===== src/rtl/midi_pkg.sv =====
// midi_pkg: event/state enums and note/velocity types shared by the MIDI receive path and voice allocator.
// Revision 1.0
`default_nettype none

package midi_pkg;

  typedef enum logic {
    EVT_NOTE_OFF = 1'b0,
    EVT_NOTE_ON  = 1'b1
  } evt_type_t;

  typedef enum logic [1:0] {
    IDLE   = 2'd0,
    LOOKUP = 2'd1,
    COMMIT = 2'd2
  } alloc_state_t;

  typedef logic [6:0] note_t;
  typedef logic [6:0] vel_t;

endpackage

`default_nettype wire


===== src/rtl/voice_search.sv =====
// voice_search: combinational lowest-index match/free search and oldest-slot lookup over the voice bank.
// Revision 1.0
`default_nettype none

module voice_search
  import midi_pkg::*;
#(
  parameter  int NUM_VOICES = 8,
  localparam int VW         = $clog2(NUM_VOICES)
) (
  input  logic [NUM_VOICES-1:0]    gates_i,
  input  logic [7*NUM_VOICES-1:0]  notes_i,
  input  logic [VW*NUM_VOICES-1:0] ages_i,
  input  note_t                    key_i,
  output logic                     match_hit_o,
  output logic [VW-1:0]            match_idx_o,
  output logic                     free_hit_o,
  output logic [VW-1:0]            free_idx_o,
  output logic [VW-1:0]            oldest_idx_o
);

  // Scan from the top so the lowest matching index is the last one written.
  always_comb begin
    match_hit_o  = 1'b0;
    match_idx_o  = '0;
    free_hit_o   = 1'b0;
    free_idx_o   = '0;
    oldest_idx_o = '0;
    for (int i = NUM_VOICES - 1; i >= 0; i--) begin
      if (gates_i[i] && (notes_i[7*i +: 7] == key_i)) begin
        match_hit_o = 1'b1;
        match_idx_o = VW'(i);
      end
      if (!gates_i[i]) begin
        free_hit_o = 1'b1;
        free_idx_o = VW'(i);
      end
      if (gates_i[i] && (ages_i[VW*i +: VW] == VW'(NUM_VOICES - 1))) begin
        oldest_idx_o = VW'(i);
      end
    end
  end

endmodule

`default_nettype wire


===== src/rtl/midi_voice_allocator.sv =====
// midi_voice_allocator: assigns note-on/off events to voice slots with retrigger, free reuse and oldest-steal.
// Revision 1.0
`default_nettype none

module midi_voice_allocator
  import midi_pkg::*;
#(
  parameter  int NUM_VOICES = 8,
  localparam int VW         = $clog2(NUM_VOICES)
) (
  input  logic                    clk,
  input  logic                    rst_n,
  input  logic                    evt_valid,
  output logic                    evt_ready,
  input  logic                    evt_note_on,
  input  logic [6:0]              evt_note,
  input  logic [6:0]              evt_velocity,
  input  logic                    panic,
  output logic [NUM_VOICES-1:0]   voice_gate,
  output logic [NUM_VOICES-1:0]   voice_trig,
  output logic [7*NUM_VOICES-1:0] voice_note,
  output logic [7*NUM_VOICES-1:0] voice_velocity,
  output logic                    steal_pulse
);

  alloc_state_t          state_q, state_d;
  evt_type_t             type_q, type_d;
  note_t                 enote_q, enote_d;
  vel_t                  evel_q, evel_d;
  logic                  match_hit_q, match_hit_d, free_hit_q, free_hit_d;
  logic [VW-1:0]         match_idx_q, match_idx_d, free_idx_q, free_idx_d;
  logic [VW-1:0]         oldest_idx_q, oldest_idx_d;
  logic [NUM_VOICES-1:0] gate_q, gate_d, trig_q, trig_d;
  logic                  steal_q, steal_d;
  note_t                 notes_q [NUM_VOICES];
  note_t                 notes_d [NUM_VOICES];
  vel_t                  vels_q  [NUM_VOICES];
  vel_t                  vels_d  [NUM_VOICES];
  logic [VW-1:0]         ages_q  [NUM_VOICES];
  logic [VW-1:0]         ages_d  [NUM_VOICES];

  logic [VW*NUM_VOICES-1:0] ages_flat;
  logic                     s_match_hit, s_free_hit;
  logic [VW-1:0]            s_match_idx, s_free_idx, s_oldest_idx;
  logic [VW-1:0]            tgt_idx, tgt_age;
  logic                     alloc_free;

  for (genvar g = 0; g < NUM_VOICES; g++) begin : g_pack
    assign voice_note[7*g +: 7]     = notes_q[g];
    assign voice_velocity[7*g +: 7] = vels_q[g];
    assign ages_flat[VW*g +: VW]    = ages_q[g];
  end

  voice_search #(.NUM_VOICES(NUM_VOICES)) u_search (
    .gates_i      (gate_q),
    .notes_i      (voice_note),
    .ages_i       (ages_flat),
    .key_i        (enote_q),
    .match_hit_o  (s_match_hit),
    .match_idx_o  (s_match_idx),
    .free_hit_o   (s_free_hit),
    .free_idx_o   (s_free_idx),
    .oldest_idx_o (s_oldest_idx)
  );

  assign evt_ready   = (state_q == IDLE);
  assign voice_gate  = gate_q;
  assign voice_trig  = trig_q;
  assign steal_pulse = steal_q;

  always_comb begin
    state_d      = state_q;
    type_d       = type_q;
    enote_d      = enote_q;
    evel_d       = evel_q;
    match_hit_d  = match_hit_q;
    match_idx_d  = match_idx_q;
    free_hit_d   = free_hit_q;
    free_idx_d   = free_idx_q;
    oldest_idx_d = oldest_idx_q;
    gate_d       = gate_q;
    trig_d       = '0;
    steal_d      = 1'b0;
    notes_d      = notes_q;
    vels_d       = vels_q;
    ages_d       = ages_q;
    alloc_free   = !match_hit_q && free_hit_q;
    tgt_idx      = match_hit_q ? match_idx_q : (free_hit_q ? free_idx_q : oldest_idx_q);
    tgt_age      = ages_q[tgt_idx];

    case (state_q)
      IDLE: begin
        if (evt_valid) begin
          enote_d = evt_note;
          evel_d  = evt_velocity;
          type_d  = (evt_note_on && (evt_velocity != 7'd0)) ? EVT_NOTE_ON : EVT_NOTE_OFF;
          state_d = LOOKUP;
        end
      end
      LOOKUP: begin
        match_hit_d  = s_match_hit;
        match_idx_d  = s_match_idx;
        free_hit_d   = s_free_hit;
        free_idx_d   = s_free_idx;
        oldest_idx_d = s_oldest_idx;
        state_d      = COMMIT;
      end
      COMMIT: begin
        state_d = IDLE;
        if (type_q == EVT_NOTE_ON) begin
          // Free-slot allocation ages every active voice; retrigger/steal only those younger than the target.
          for (int i = 0; i < NUM_VOICES; i++) begin
            if (gate_q[i] && (alloc_free || (ages_q[i] < tgt_age))) begin
              ages_d[i] = ages_q[i] + VW'(1);
            end
          end
          ages_d[tgt_idx]  = '0;
          gate_d[tgt_idx]  = 1'b1;
          notes_d[tgt_idx] = enote_q;
          vels_d[tgt_idx]  = evel_q;
          trig_d[tgt_idx]  = 1'b1;
          steal_d          = !match_hit_q && !free_hit_q;
        end else if (match_hit_q) begin
          for (int i = 0; i < NUM_VOICES; i++) begin
            if (gate_q[i] && (ages_q[i] > ages_q[match_idx_q])) begin
              ages_d[i] = ages_q[i] - VW'(1);
            end
          end
          ages_d[match_idx_q] = '0;
          gate_d[match_idx_q] = 1'b0;
        end
      end
      default: state_d = IDLE;
    endcase

    if (panic) begin
      state_d = IDLE;
      gate_d  = '0;
      trig_d  = '0;
      steal_d = 1'b0;
      for (int i = 0; i < NUM_VOICES; i++) begin
        ages_d[i] = '0;
      end
    end
  end

  always_ff @(posedge clk) begin
    if (!rst_n) begin
      state_q      <= IDLE;
      type_q       <= EVT_NOTE_OFF;
      enote_q      <= '0;
      evel_q       <= '0;
      match_hit_q  <= 1'b0;
      match_idx_q  <= '0;
      free_hit_q   <= 1'b0;
      free_idx_q   <= '0;
      oldest_idx_q <= '0;
      gate_q       <= '0;
      trig_q       <= '0;
      steal_q      <= 1'b0;
      for (int i = 0; i < NUM_VOICES; i++) begin
        notes_q[i] <= '0;
        vels_q[i]  <= '0;
        ages_q[i]  <= '0;
      end
    end else begin
      state_q      <= state_d;
      type_q       <= type_d;
      enote_q      <= enote_d;
      evel_q       <= evel_d;
      match_hit_q  <= match_hit_d;
      match_idx_q  <= match_idx_d;
      free_hit_q   <= free_hit_d;
      free_idx_q   <= free_idx_d;
      oldest_idx_q <= oldest_idx_d;
      gate_q       <= gate_d;
      trig_q       <= trig_d;
      steal_q      <= steal_d;
      notes_q      <= notes_d;
      vels_q       <= vels_d;
      ages_q       <= ages_d;
    end
  end

endmodule

`default_nettype wire


===== config.mk =====
export PLATFORM = asap7
export DESIGN_NAME = midi_voice_allocator
export DESIGN_NICKNAME = d
export VERILOG_FILES = /design/src/rtl/midi_pkg.sv /design/src/rtl/voice_search.sv /design/src/rtl/midi_voice_allocator.sv
export SDC_FILE = /design/constraint.sdc
export NUM_CORES = 1
export LEC_CHECK = 0
export BUFFER_PORTS_ARGS = -buffer_cell BUFx2_ASAP7_75t_R
export CAP_MARGIN = 30
export CORE_UTILIZATION = 45
export CORNER = TC
export CTS_CLUSTER_SIZE = 25
export DETAILED_ROUTE_END_ITERATION = 10
export PLACE_DENSITY = 0.77
export SETUP_SLACK_MARGIN = 5.0
export SYNTH_ARGS = -nofsm -noshare
export SYNTH_HDL_FRONTEND = slang
export SYNTH_HIERARCHICAL = 1
export SYNTH_MINIMUM_KEEP_SIZE = 0
export SYNTH_SLANG_ARGS = --single-unit

===== constraint.sdc =====
# times in ps, capacitances in fF
create_clock -name clk -period 515 [get_ports clk]
set_clock_uncertainty 10 [all_clocks]
set_input_delay 77.25 -clock clk [delete_from_list [all_inputs] [get_ports clk]]
set_output_delay 77.25 -clock clk [all_outputs]
set_load 2 [all_outputs]

After elaboration in Yosys (flattened, before gate mapping)
Cells that the tools add are included.
{"block": "totals", "register_bits": 181, "latchBits": 0, "ramBits": 0, "mem_bits_ro": 0, "out_inout_bits": 130, "word_cells": 287, "n_memories": 0}
{"block": "classes", "add_sub_neg": 16, "multipliers": 0, "div_mod_pow": 0, "n_lt_le_gt_ge": 24, "eq_ne": 19, "n_shift": 0, "muxes": 123, "n_bitwise": 12, "reduce_logical": 57}
{"op": "2-to-1 mux 3 bit", "n": 88}
{"op": "bitwise mux 56 bit", "n": 2}
{"op": "== test 7 bit", "n": 8}
{"op": "AND 24 bit", "n": 2}
{"op": "2-to-1 mux 24 bit", "n": 2}
{"op": "inverter 24 bit", "n": 2}
{"op": "logical AND 1 bit", "n": 39}
{"op": "adder 3 x 1 -> 3 bit, second input constant", "n": 8}
{"op": "== test 3 bit, second input constant", "n": 8}
{"op": "> comparator 3 bit", "n": 8}
{"op": "< comparator 3 bit", "n": 8}
{"op": "subtractor 3 x 1 -> 3 bit, second input constant", "n": 8}
{"op": "demux 7 bit (select 3 bit)", "n": 1}
{"op": "2-to-1 mux 1 bit", "n": 19}
{"op": "binary-select mux 3 bit (select 3 bit)", "n": 2}
{"op": "demux 3 bit (select 3 bit)", "n": 2}
{"op": "2-to-1 mux 8 bit", "n": 2}
{"op": "AND 8 bit", "n": 1}
{"op": "greater-or-equal comparator 4 bit, second input constant", "n": 2}
{"op": "logical OR 1 bit", "n": 8}
{"op": "< comparator 3 x 4 -> 1 bit, second input constant", "n": 2}
{"op": "< comparator 4 x 1 -> 1 bit, second input constant", "n": 2}
{"op": "inverter 3 -> 4 bit", "n": 2}
{"op": "inverter 8 bit", "n": 1}
{"op": "17 further kinds", "n": 24}

Depth between registers and ports, before layout
Gate-level depths: netlist of the first run.
{"block": "logic_depth", "ltp_word": 14, "depth_mapped": 12, "mapped_depth_nobuf": 9}

By module
The synthesis of the first run kept the hierarchy.
{"module": "midi_voice_allocator", "n_inst": 1, "cells_each": 1254, "area_each_um2": 152.215}
{"module": "voice_search", "n_inst": 1, "cells_each": 146, "area_each_um2": 17.306}

Worst setup path before layout of the first run
Ideal clock, no wire load.
{"block": "synth_path", "path_kind": "register to register", "from": "reg free_hit_q", "to": "reg ages_q (netlist bit ages_flat[3])", "setup_ps": 6.8, "arrival_ps": 388.4, "required_time_ps": 498.2, "path_slack_ps": 109.8, "path_stages_with_launch": 12, "path_cell_list": "DFFHQNx1 -> BUFx12f -> AND2x4 -> AO211x2 -> AO22x1 -> OA221x2 -> BUFx6f -> OA33x2 -> AO21x2 -> AND4x1 -> OR5x1 -> OA211x2"}
{"block": "synth_between", "elab_chain_cells": 14, "elab_cells_between_ends": 21, "classes_between": "order compare: 3; mux: 11; bitwise: 3; reduce/logical: 4"}
{"item": "from (decl)", "line_no": "midi_voice_allocator.sv:30", "text": "logic match_hit_q, match_hit_d, free_hit_q, free_hit_d;"}
{"item": "from (signal assigned)", "line_no": "midi_voice_allocator.sv:173", "text": "free_hit_q <= free_hit_d;"}
{"item": "2-to-1 mux 3 bit (2 in series)", "line_no": "midi_voice_allocator.sv:88", "text": "tgt_idx = match_hit_q ? match_idx_q : (free_hit_q ? free_idx_q : oldest_idx_q);"}
{"item": "inverter 3 -> 4 bit (implied by the code)", "line_no": "midi_voice_allocator.sv:89, midi_voice_allocator.sv:117"}
{"item": "binary-select mux 3 bit (select 3 bit)", "line_no": "midi_voice_allocator.sv:89", "text": "tgt_age = ages_q[tgt_idx];"}
{"item": "2-to-1 mux 3 bit (implied by the code) (2 in series)", "line_no": "midi_voice_allocator.sv:89"}
{"item": "< comparator 3 bit", "line_no": "midi_voice_allocator.sv:113", "text": "if (gate_q[i] && (alloc_free || (ages_q[i] < tgt_age))) begin"}
{"item": "logical OR 1 bit", "line_no": "midi_voice_allocator.sv:113"}
{"item": "logical AND 1 bit", "line_no": "midi_voice_allocator.sv:113"}
{"item": "2-to-1 mux 3 bit", "line_no": "midi_voice_allocator.sv:113"}
{"item": "2-to-1 mux 3 bit", "line_no": "midi_voice_allocator.sv:110", "text": "if (type_q == EVT_NOTE_ON) begin"}
{"item": "2-to-1 mux 3 bit", "line_no": "midi_voice_allocator.sv:91", "text": "case (state_q)"}
{"item": "AND 24 bit (no source line) (*)"}
{"item": "2-to-1 mux 24 bit (*)", "line_no": "midi_voice_allocator.sv:110"}
{"item": "to (signal assigned)", "line_no": "midi_voice_allocator.sv:181", "text": "ages_q <= ages_d;"}
{"item": "to (decl)", "line_no": "midi_voice_allocator.sv:39", "text": "logic [VW-1:0] ages_q [NUM_VOICES];"}
Mark *: on every way between the ends. The rest lies on a longest branch, timed or not. The select of a mux whose other input is x is not followed.
A chain may end at the register's enable or synchronous reset.

Final worst setup path of the first run
{"block": "layout_path", "from": "reg free_hit_q", "to": "reg ages_q (netlist bit ages_flat[9])"}
The elaborated chain is that of the path after synthesis.

==> results.txt, run 1 <==
The number of core rows came out at around 70. The clock drives 181 sinks. The completed layout was analyzed and its total power is approximately 0.98 mW.

From left edge to right edge, the die measures around 21 um. The net count after synthesis came out at 1,419. The post-synthesis async set-or-reset flop share is 0%. The netlist area before placement came out at 170 um2.

For this run, design rule violations remaining after detail routing come to 0. The post-route M2 wirelength came out at 1460 um. By instance count, the cell type seen most on the critical path is OA211x2_ASAP7_75t_R. The flow ran to the end, and the final reports show no timing, DRC or antenna violations. Summed over all layers, the routed wires come to 4230 um. The most used flip-flop cell after synthesis is DFFHQNx1_ASAP7_75t_R.

The largest individual stage delay along the critical path comes from the cell DFFHQNx1_ASAP7_75t_R. The register clock-pin slew on the reported worst setup and hold paths came out at around 21 ps. The max-cap check violation count is 0. The via count of the first global-routing pass is 11,908. The estimated wirelength of the detail-placed design is 3040 um. The data required time of the worst path is around 600 ps. The total power per unit cell area came out at 5300 mW/mm2. The hold buffer count at cts is 0. The global route total overflow is 0.

The violation count after the first detailed-routing iteration is 428. Timing would allow up to 2070 MHz. The peak ir drop on the vdd network is 2.24 mV.

The maximum cell stage delay along the critical path came out at 91 ps. The repair_antennas step left the layout with diodes totalling 0. The critical path data arrival time is 554 ps.

For this design the static power due to leakage is 189 nW. The headroom to the max-slew limit came out at 23.6%. The wire length per cell after detailed routing is 2.59 um. The sum of M4 wire segment lengths after detailed routing is 594 um. Measured along the y axis, the die boundary spans 21.4 um.

CTS built an H-tree with a depth of 4. The final layout net count is 1,497. The count of input and output buffers came out at about 150. The global placer's final weighted congestion came out at 0.630. In this run, CTS created clock tree buffers numbering 17. The largest net degree at the start of global routing came out at 140. The number of gates resized after cts is 0.

The critical path class is register to register. The synthesized instance count is approximately 1,400. The final-layout setup total negative slack is 0 ps. The starting density of the core is 45.7%. The number of setup violations in the final report is 0. TritonCTS built the clock tree.

The number of pins with negative max-slew slack in the final report is 0. The worst path uses about 94% of the clock period. The overall via count from detail_route came out at 13,428. The via density per instance is 8.22.

Broken down by cell family, the worst path's largest delay share belongs to compound AO/OA/AOI/OAI gates. The fraction of the yosys area taken by sequential cells is 31.1%. The number of buffers and inverters on the critical path came out at 0. The critical-path maximum fanout is 16. The global-route wire length before repair came out at 6400 um. The number of library cell types mapped by synthesis is 55.

The share of post-route cells with drive strength above 1 came out at approximately 39%. The library cell used most frequently in the layout, excluding fill and tap cells, is INVx1_ASAP7_75t_R. The total area inside the core boundary comes to between 300 and 400 um2. 149 I/O pins were placed.

The post-route antenna net violation count is 0. The kind of start point of the critical path is a register. Counting the fill cells in the layout gives 1,791. The count of warnings emitted by yosys is 33. The area growth from synthesis to layout came out at 8.62%. The count of endpoints failing hold in the final timing report came out at 0. At the later pin of the worst-skew pair, clock insertion delay measures ~94 ps. STA classifies the critical path endpoint as a register. The number of setup buffers added after CTS is 0. The average size of a mapped cell came out at 0.121 um2.

The post-layout minimum cycle time is 482 ps. The length of routed M3 wiring is ~2100 um. The first TritonRoute pass finished after 4 iterations. The path class of the tightest hold or removal check is input pin to register.

The overall routing resource usage came out at a little over a tenth. The area of the die came out at 458 um2. Setup repair after global routing left no endpoint under its margin. The clock passes through at most 2 buffers.

Walking the worst path, the cells encountered are AND2x4 > AO211x2 > AOI211x1 > AOI221x1 > NOR2x2 > OA211x2 > OA211x2 > OR5x1 > OA211x2. The root cell of the clock tree is BUFx4_ASAP7_75t_R. The register bit total from synthesis is 181.

Leaving out fill and tap cells, the most frequent cells in the layout are 191 x INVx1_ASAP7_75t_R, 181 x DFFHQNx1_ASAP7_75t_R, 166 x NAND2x1_ASAP7_75t_R. The transition time at the pin with the least slew margin is 244 ps.
[per-stage QoR]
stage	setup slack, ps	area (um2)	hold slack [ps]	utilization, %	std cells
floorplan	110	170	62.0	-	1400
global placement	52.0	177	65.9	47.8	1601
detailed placement	45.6	177	65.7	47.8	1601
CTS	38.5	184	4.26	49.7	1633
global route	19.8	184	0.209	49.7	1633
finish	32.7	184	7.12	49.7	1633
[Yosys cell counts (all sizes together), types with 10 or more instances]
library cell  instances  area [um2]
AOI21                19        2.22
AOI211               11        1.92
OR2                  20        1.84
AND3                 33        2.89
XNOR2                53        8.53
AO22                 11        1.44
AND4                 48        4.91
OR4                  29        2.99
BUF                 112        9.46
AO21                 99        8.68
OA211               162        18.9
AND2                 44        3.97
OA21                 46        4.69
OAI21                10        1.17
DFFHQN              181        52.8
OR3                  44        3.85
NAND2               167        14.7
NOR2                 29        2.60
AO32                 10        1.17
INV                 199        8.86
[metal layers]
metal  track usage, %  vias to the layer above  part of all wire, %
M1                  -                     5026                    -
M2               23.7                     7193                   35
M3               22.7                     1093                   49
M4               4.76                      116                   14
M5               1.88                        0                  2.1
M6                  0                        0                    0
M7                  0                        -                    0
[worst paths after layout]
kind                           start                 end  slack (ps)  cells after the start
setup / recovery          free_hit_q        ages_flat[9]          33                      9
hold / removal           evt_note[2]          enote_q[2]           7                      2
setup reg to reg          free_hit_q        ages_flat[9]          33                      9
hold reg to reg   voice_velocity[44]  voice_velocity[44]          66                      2
[sequential cells by signal (all words and copies together) (netlist names), 2 cells and up]
signal / flops
voice_note: 56
voice_velocity: 56
ages_flat: 24
voice_gate: 8
voice_trig: 8
enote_q: 7
evel_q: 7
free_idx_q: 3
match_idx_q: 3
oldest_idx_q: 3
state_q: 2
[worst register-to-register path: cells and delay by family (launching register included)]
family          cells  stage delay, ps
compound gates      6             248
simple gates        3             126
flops               1              91
[report_power, final]
part | switching, mW | internal (mW)
sequential | 0.00852 | 0.420
clock | 0.182 | 0.225
combinational | 0.0810 | 0.0587
[logic make-up after synthesis]
kind of cell,after synthesis,share of synthesized area [%]
flops,181,31.1
xor+xnor,61,5.81
buf+inv,311,10.8
fa+ha+maj,3,0.232
simple gates,429,23.4
compound gates,415,28.7
[layout make-up]
class                      count  area (um2)  share of cell area, %
sequential                   181        52.8                   28.7
timing repair buffer         171        12.9                   6.98
inverter                     199        8.86                   4.81
clock buffer                  23        5.16                   2.80
clock inverter                 9        1.91                   1.04
multi-input combinational    908        98.4                   53.4
tap                          142        4.14                   2.25
Power figures use the tool's default switching activity.
==> run 2: changes to the inputs <==
SETUP_SLACK_MARGIN = 50.0   (was 5.0)
SYNTH_HIERARCHICAL = unset   (was 1)
SYNTH_MINIMUM_KEEP_SIZE = unset   (was 0)
==> results.txt, run 2 <==
The estimated wirelength of the detail-placed design came out at 3160 um. The first global-routing pass estimated approximately 6500 um of wire. The die outline height is roughly 21 um. The worst hold slack after final layout is 7.33 ps.

Measured against its own limit, the worst slew margin works out to 20.7%. The number of nets in the synthesized netlist is 1,412. The total power per unit cell area is around 5000 mW/mm2.

The critical-path maximum fanout is 19. The post-layout minimum cycle time came out at roughly 460 ps. The area growth from synthesis to layout is 9.65%. By count the netlist is led by 205 x INVx1_ASAP7_75t_R, 181 x DFFHQNx1_ASAP7_75t_R, 171 x NAND2x1_ASAP7_75t_R. In this run the core area contains 71 standard-cell rows. Clock-pin slew was measured on the worst setup and hold paths at 21 ps. Dividing the final minimum period by the clock period gives 88.7%. The final-layout setup total negative slack is 0 ps. The routed wire length came out at 4360 um. The min-delay analysis places its worst path in the category input pin to register. The clock insertion delay at the later pin of the skew report is 92 ps. The worst hold path passes through 2 cells.

The violation count after the first detailed-routing iteration came out at 455. The number of library cell types mapped by synthesis came out at between 40 and 50. Summing the sequential cell areas from Yosys gives 31.6% of the chip area. The transition time at the pin with the least slew margin came out at 254 ps.

The overall routing resource usage is around 11%. The via count of the first global-routing pass came to around 12,000. The final layout net count is 1,497.

The flow ran to the end, and the final reports show no timing, DRC or antenna violations. The number of cell instances on the worst register-to-register path came out at 9. The first-pass iteration count of the detailed router is 4. The netlist area before placement came out at 167 um2.

For this run, design rule violations remaining after detail routing come to 0. The area of the die is roughly 450 um2. The peak ir drop on the vdd network came out at 2.81 mV. In the synthesized netlist the dominant register cell turns out to be DFFHQNx1_ASAP7_75t_R.

Summing the areas of all and, or, nand and nor instances in the mapped netlist gives approximately 23% of the synthesized area. The detailed router placed 13,542 vias in this run. The number of sinks on the clock net came out at 181.

The data required time of the worst path is 586 ps. The adder-cell share of the synthesized area is 1.10%. STA classifies the critical path startpoint as a register. The cell count after synthesis came out at roughly 1,400. The maximum cell stage delay along the critical path came out at 89 ps. The startpoint of the most critical setup path is match_idx_q[0]. After synthesis, the largest family of logic cells by area is compound AO/OA/AOI/OAI gates.

Leaving out fill and tap cells, the most frequent cells in the layout are 205 x INVx1_ASAP7_75t_R, 179 x DFFHQNx1_ASAP7_75t_R, 171 x NAND2x1_ASAP7_75t_R. The kind of end point of the critical path is a register. The leading cell type by number of instances after synthesis is INVx1_ASAP7_75t_R. In this run the register-to-register setup slack is 58 ps. Summed over all layers, the global routing overflow is 0. Walking the worst path, the cells encountered are INVx1 > AND4x1 > OR4x1 > OR2x4 > AO21x1 > OA211x2 > OA21x2 > AO32x1 > AO21x1. Setup repair after global routing left no endpoint under its margin. Derived from the worst setup path, the maximum achievable clock frequency is 2190 MHz. By area the synthesized netlist is led by DFFHQNx1_ASAP7_75t_R 32%, OA211x2_ASAP7_75t_R 11%, NAND2x1_ASAP7_75t_R 9.0%.

The launch instance of the worst register-to-register path is match_idx_q[0]. Of the total synthesized cell area, the portion taken by XOR and XNOR cells is 5.01%. The maximum root-to-sink buffer count is 2. The critical path ends at ages_flat[22]. The post-synthesis async set-or-reset flop share is 0%. The critical path class is register to register. In this run the critical register-to-register path is captured at ages_flat[22]. Data arrives at the worst endpoint at 528 ps. The number of CTS-inserted buffers came out at 17.

The count of warnings emitted by yosys is 1. Port buffering added 148 buffers. The register bit total from synthesis is 181. The largest net degree at the start of global routing came out at 140. The repair_antennas step left the layout with diodes totalling 0.

In the final routing, the length of wire on M2 measures roughly 1500 um. The share of Yosys cell area claimed by the top area cell type is 31.6%. The die span in x came out at 21.3 um. The wire length per cell after detailed routing came out at around 2.7 um. The count of endpoints failing hold in the final timing report came to 0. At the end of routability-driven placement, the weighted congestion stood at between 0.6 and 0.7. The average size of a mapped cell came out at 0.120 um2. The share of post-route cells with drive strength above 1 is 38.8%. The I/O pin count came out at roughly 150.

The root cell of the clock tree is BUFx4_ASAP7_75t_R. In this run the most critical hold path is launched from evt_velocity[2]. TritonCTS built the clock tree. Detailed routing placed a total of 613 um of wire on M4. In this design, the critical path's most frequently occurring cell is AO21x1_ASAP7_75t_R. The leakage power figure came out at 185 nW. The length of routed M3 wiring came out at 2180 um.

The starting density of the core is 45.3%. DFFHQNx1_ASAP7_75t_R takes more of the synthesized area than any other cell. Max-cap violations in this run came to 0. Total power for the finished layout comes to 0.913 mW. Leaving out fill and tap cells, the most frequent cell in the layout is INVx1_ASAP7_75t_R. The library cell contributing the largest single delay on the critical path is DFFHQNx2_ASAP7_75t_R.

The deepest level of the CTS H-tree is 4. The number of setup violations in the final report is 0. The number of pins with negative max-slew slack in the final report came out at 0.

The placeable core region is 369 um2. The post-route antenna net violation count came out at 0. Dividing the detail-routed via count by the number of cells gives 8.29. The compound-gate portion of the synthesized area is 28.9%.
## run 2: changes by cell type after synthesis, moves of 14 or more
cell                 change
AND4x1_ASAP7_75t_R      -23
XNOR2x2_ASAP7_75t_R     -41
INVx1_ASAP7_75t_R       +14
AO21x1_ASAP7_75t_R      -16
XOR2x2_ASAP7_75t_R      +34
## run 2: final cells by class
type	instances	area (um2)
Fill cell	1810	185
Multi-Input combinational cell	894	96.6
Sequential cell	181	52.8
Timing Repair Buffer	177	13.3
Inverter	207	9.13
Tap cell	142	4.14
Clock inverter	14	3.63
Clock buffer	18	3.48
## run 2: timing repair
action	in CTS	in global routing
resized for setup	3	3
pin swaps	0	1
hold endpoints to repair	0	4
setup endpoints to repair	5	8
setup buffers	0	2
hold buffers	0	4
## run 2: power breakdown
| group | internal [mW] | leakage (nW) | total, mW | switching, mW |
|---|---|---|---|---|
| sequential | 0.419 | 39.8 | 0.429 | 0.0101 |
| combinational | 0.0568 | 138 | 0.124 | 0.0671 |
| clock | 0.163 | 7.58 | 0.360 | 0.197 |
## run 2: metal layers
layer / up-vias / GRT usage, % / share of wire, %
M1: 4988 / - / -
M2: 7242 / 24.3 / 33
M3: 1180 / 23.5 / 50
M4: 128 / 4.63 / 14
M5: 4 / 2.46 / 2.6
M6: 0 / 0 / 0.046
M7: - / 0 / 0
## run 2: how the worst min path moves through the flow
stage                         endpoint  slack, ps
floorplan                  steal_pulse         63
global placement    voice_velocity[47]         66
detailed placement  voice_velocity[47]         66
CTS                         enote_q[4]          5
global route                 evel_q[2]        0.4
finish                       evel_q[2]          7
## run 2: logic make-up (layout without fill, tap and decap cells)
logic type / after synthesis / count (layout)
and+or+nand+nor: 418 / 418
AOI/OAI and AO/OA: 410 / 410
buffers and inverters: 318 / 416
DFF: 181 / 181
xor gates and xnor gates: 52 / 52
adders and majority gates: 14 / 14
## run 2: worst max-delay path, delay by kind of cell, from the launching register on
kind	cells	cell delay, ps
flops	1	89
compound gates	5	137
buf+inv	1	43
simple gates	3	161
## run 2: per-stage QoR
| step | cells | area (um2) | setup WS [ps] | utilization (%) |
|---|---|---|---|---|
| global placement | 1595 | 175 | 44.6 | 47.6 |
| global route | 1633 | 183 | 53.8 | 49.7 |
| detailed placement | 1595 | 175 | 36.4 | 47.6 |
| floorplan | 1393 | 167 | 118 | - |
| CTS | 1627 | 183 | 51.5 | 49.5 |
| finish | 1633 | 183 | 58.0 | 49.7 |
==> run 3: changes to the inputs <==
RECOVER_POWER = 100   (was unset)
==> results.txt, run 3 (synthesis gave the netlist of run 2 again) <==
The first TritonRoute pass finished after 4 iterations. The startpoint identified for the worst register-to-register timing path is match_idx_q[1]. Grouping stages by cell kind, the critical path spends the most delay in simple AND/OR/NAND/NOR gates.

After global routing the overflow that remains totals 0. Leaving out fill and tap cells, the most frequent cells in the layout are 205 x INVx1_ASAP7_75t_R, 180 x DFFHQNx1_ASAP7_75t_R, 171 x NAND2x1_ASAP7_75t_R. The number of setup violations in the final report is 0.

Of all nets on the critical path, the largest fanout is 19. The worst hold path begins at evt_velocity[2]. Dividing total power by cell area gives a power density of between 4000 and 5000 mW/mm2. The worst hold path terminates at evel_q[2]. In this run the critical register-to-register path is captured at ages_flat[22]. The leakage power figure came out at 184 nW. After detailed routing, the M4 layer carries 621 um of wire. The worst setup margin came out at 32.1 ps.

The area taken by flip-flops and latches is 52.8 um2. The area growth from synthesis to layout is 9.50%. The routed layout has roughly 14,000 vias. The routed wire length is 4350 um. For the pin with the worst max-slew slack, the measured transition is 248 ps. Setup repair after global routing left no endpoint under its margin. The count of endpoints failing hold in the final timing report is 0.

The estimated wirelength of the detail-placed design came out at 3160 um. The maximum root-to-sink buffer count is 2. Among all stages on the critical path, the largest delay is contributed by DFFHQNx1_ASAP7_75t_R. Dividing the final minimum period by the clock period gives 93.8%. Counting stages on the worst path, the most repeated cell is AO21x1_ASAP7_75t_R.

The deepest level of the CTS H-tree came out at 4. 0 antenna diodes ended up in the layout. The maximum cell stage delay along the critical path came out at between 70 and 80 ps.

Global routing used 11.3% of the available tracks. The final layout net count came out at 1,497. The area of the die came out at 452 um2. The number of core rows is 71. During placement, the flow inserted port buffers numbering 148. The kind of path behind the tightest hold check is input pin to register. The die outline height came out at 21.3 um. The worst hold path was traced through 2 stages. The kind of end point of the critical path is a register. The critical path class is register to register.

The tree is rooted in a BUFx4_ASAP7_75t_R. TritonCTS built the clock tree. The data required time of the worst path is 586 ps. The post-layout minimum cycle time came out at 483 ps. In the final layout, the multi-input gates occupy 96.5 um2.

The length of routed M3 wiring is 2180 um. The headroom to the max-slew limit came out at around 22%. The global placer's final weighted congestion is 0.640.

The global-route wire length before repair came out at 6540 um. The flop-to-flop setup slack came out at roughly 32 ps. Across the VDD grid, the largest voltage drop is approximately 2.8 mV.

The number of pins with negative max-slew slack in the final report came to 0. The uppermost signal routing layer after detailed routing is M5. Together, buffers and inverters on the worst path number 1.

The largest net degree at the start of global routing came out at 140. The number of sinks on the clock net came out at around 180. The share of post-route cells with drive strength above 1 is about two fifths. Dividing the detail-routed wire length by the instance count gives 2.66 um.

The highest attainable clock frequency is approximately 2100 MHz. The most common cell after layout, fill and taps aside is INVx1_ASAP7_75t_R. The worst register-to-register path has a depth of 10. The clock insertion delay at the later pin of the skew report came out at roughly 93 ps.

The worst setup path is launched from a register. TritonCTS created 17 clock buffers. The via density per instance is approximately 8.3. The run finished with clean final reports. In the routed design, unresolved DRC markers number 0. The final-layout setup total negative slack is 0 ps. At the placement stage, the worst setup path has a slack of about 36 ps. In this run the count of I/O pins placed on the die edge is 149.

After detailed routing, the wire length on M2 is 1440 um. The violation count after the first detailed-routing iteration is 493. The post-route antenna net violation count is 0. Walking the worst path, the cells encountered are BUFx2 > OR3x1 > NOR2x1 > OR4x1 > OR2x2 > AO21x1 > OA211x2 > OA21x2 > AO32x1 > AO21x1. The count of fill cells added during filler insertion came out at between 1,500 and 2,000. The via count of the first global-routing pass came out at between 10,000 and 15,000. The register clock-pin slew on the reported worst setup and hold paths is 21 ps. The critical path data arrival time is 554 ps. The total power after layout is ~0.91 mW.

Max-cap violations in this run came to 0. The placeable core region is 369 um2. The die span in x is 21.3 um. The starting density of the core came out at approximately 45%.
[run 3: metrics by stage]
step / hold WS [ps] / area, um2 / util, % / std cells
floorplan: 63.4 / 167 / - / 1393
global placement: 65.6 / 175 / 47.6 / 1595
detailed placement: 65.7 / 175 / 47.6 / 1595
CTS: 4.79 / 183 / 49.5 / 1627
global route: 0.388 / 183 / 49.6 / 1633
finish: 7.25 / 183 / 49.6 / 1633
[run 3: power breakdown]
| part | internal (mW) | switching [mW] | leakage [nW] |
|---|---|---|---|
| clock | 0.163 | 0.197 | 7.58 |
| combinational | 0.0565 | 0.0669 | 137 |
| sequential | 0.419 | 0.0101 | 39.8 |
| total | 0.638 | 0.274 | 184 |
[run 3: worst max-delay path by stage]
stage / from / to / slack [ps] / cells after the start
after CTS: free_hit_q / ages_flat[20] / 52 / 9
final: match_idx_q[1] / ages_flat[22] / 32 / 10
after global routing: match_idx_q[1] / ages_flat[22] / 28 / 10
after global placement: free_hit_q / ages_flat[20] / 45 / 9
after detailed placement: free_hit_q / ages_flat[20] / 36 / 9
after floorplan: free_hit_q / ages_flat[1] / 118 / 11
[run 3: area by class of cell]
type / instances / share of cell area (%)
multi-input cells: 894 / 52.8
flip-flops and latches: 181 / 28.9
repair buffers: 177 / 7.22
inverters: 207 / 4.99
well taps: 142 / 2.26
clock inverters: 14 / 1.99
clock buffers: 18 / 1.91
[run 3: per-layer routing]
| metal | track usage, % | vias to the layer above |
|---|---|---|
| M2 | 24.3 | 7295 |
| M3 | 23.5 | 1151 |
| M1 | - | 4988 |
| M7 | 0 | - |
| M5 | 2.46 | 0 |
| M6 | 0 | 0 |
| M4 | 4.63 | 117 |
[run 3: repair_timing]
item | in CTS | in global routing
resized for setup | 3 | 3
endpoints found under the hold margin | 0 | 4
setup buffers | 0 | 2
setup endpoints to repair | 5 | 8
hold buffers | 0 | 4
pin swaps | 0 | 1
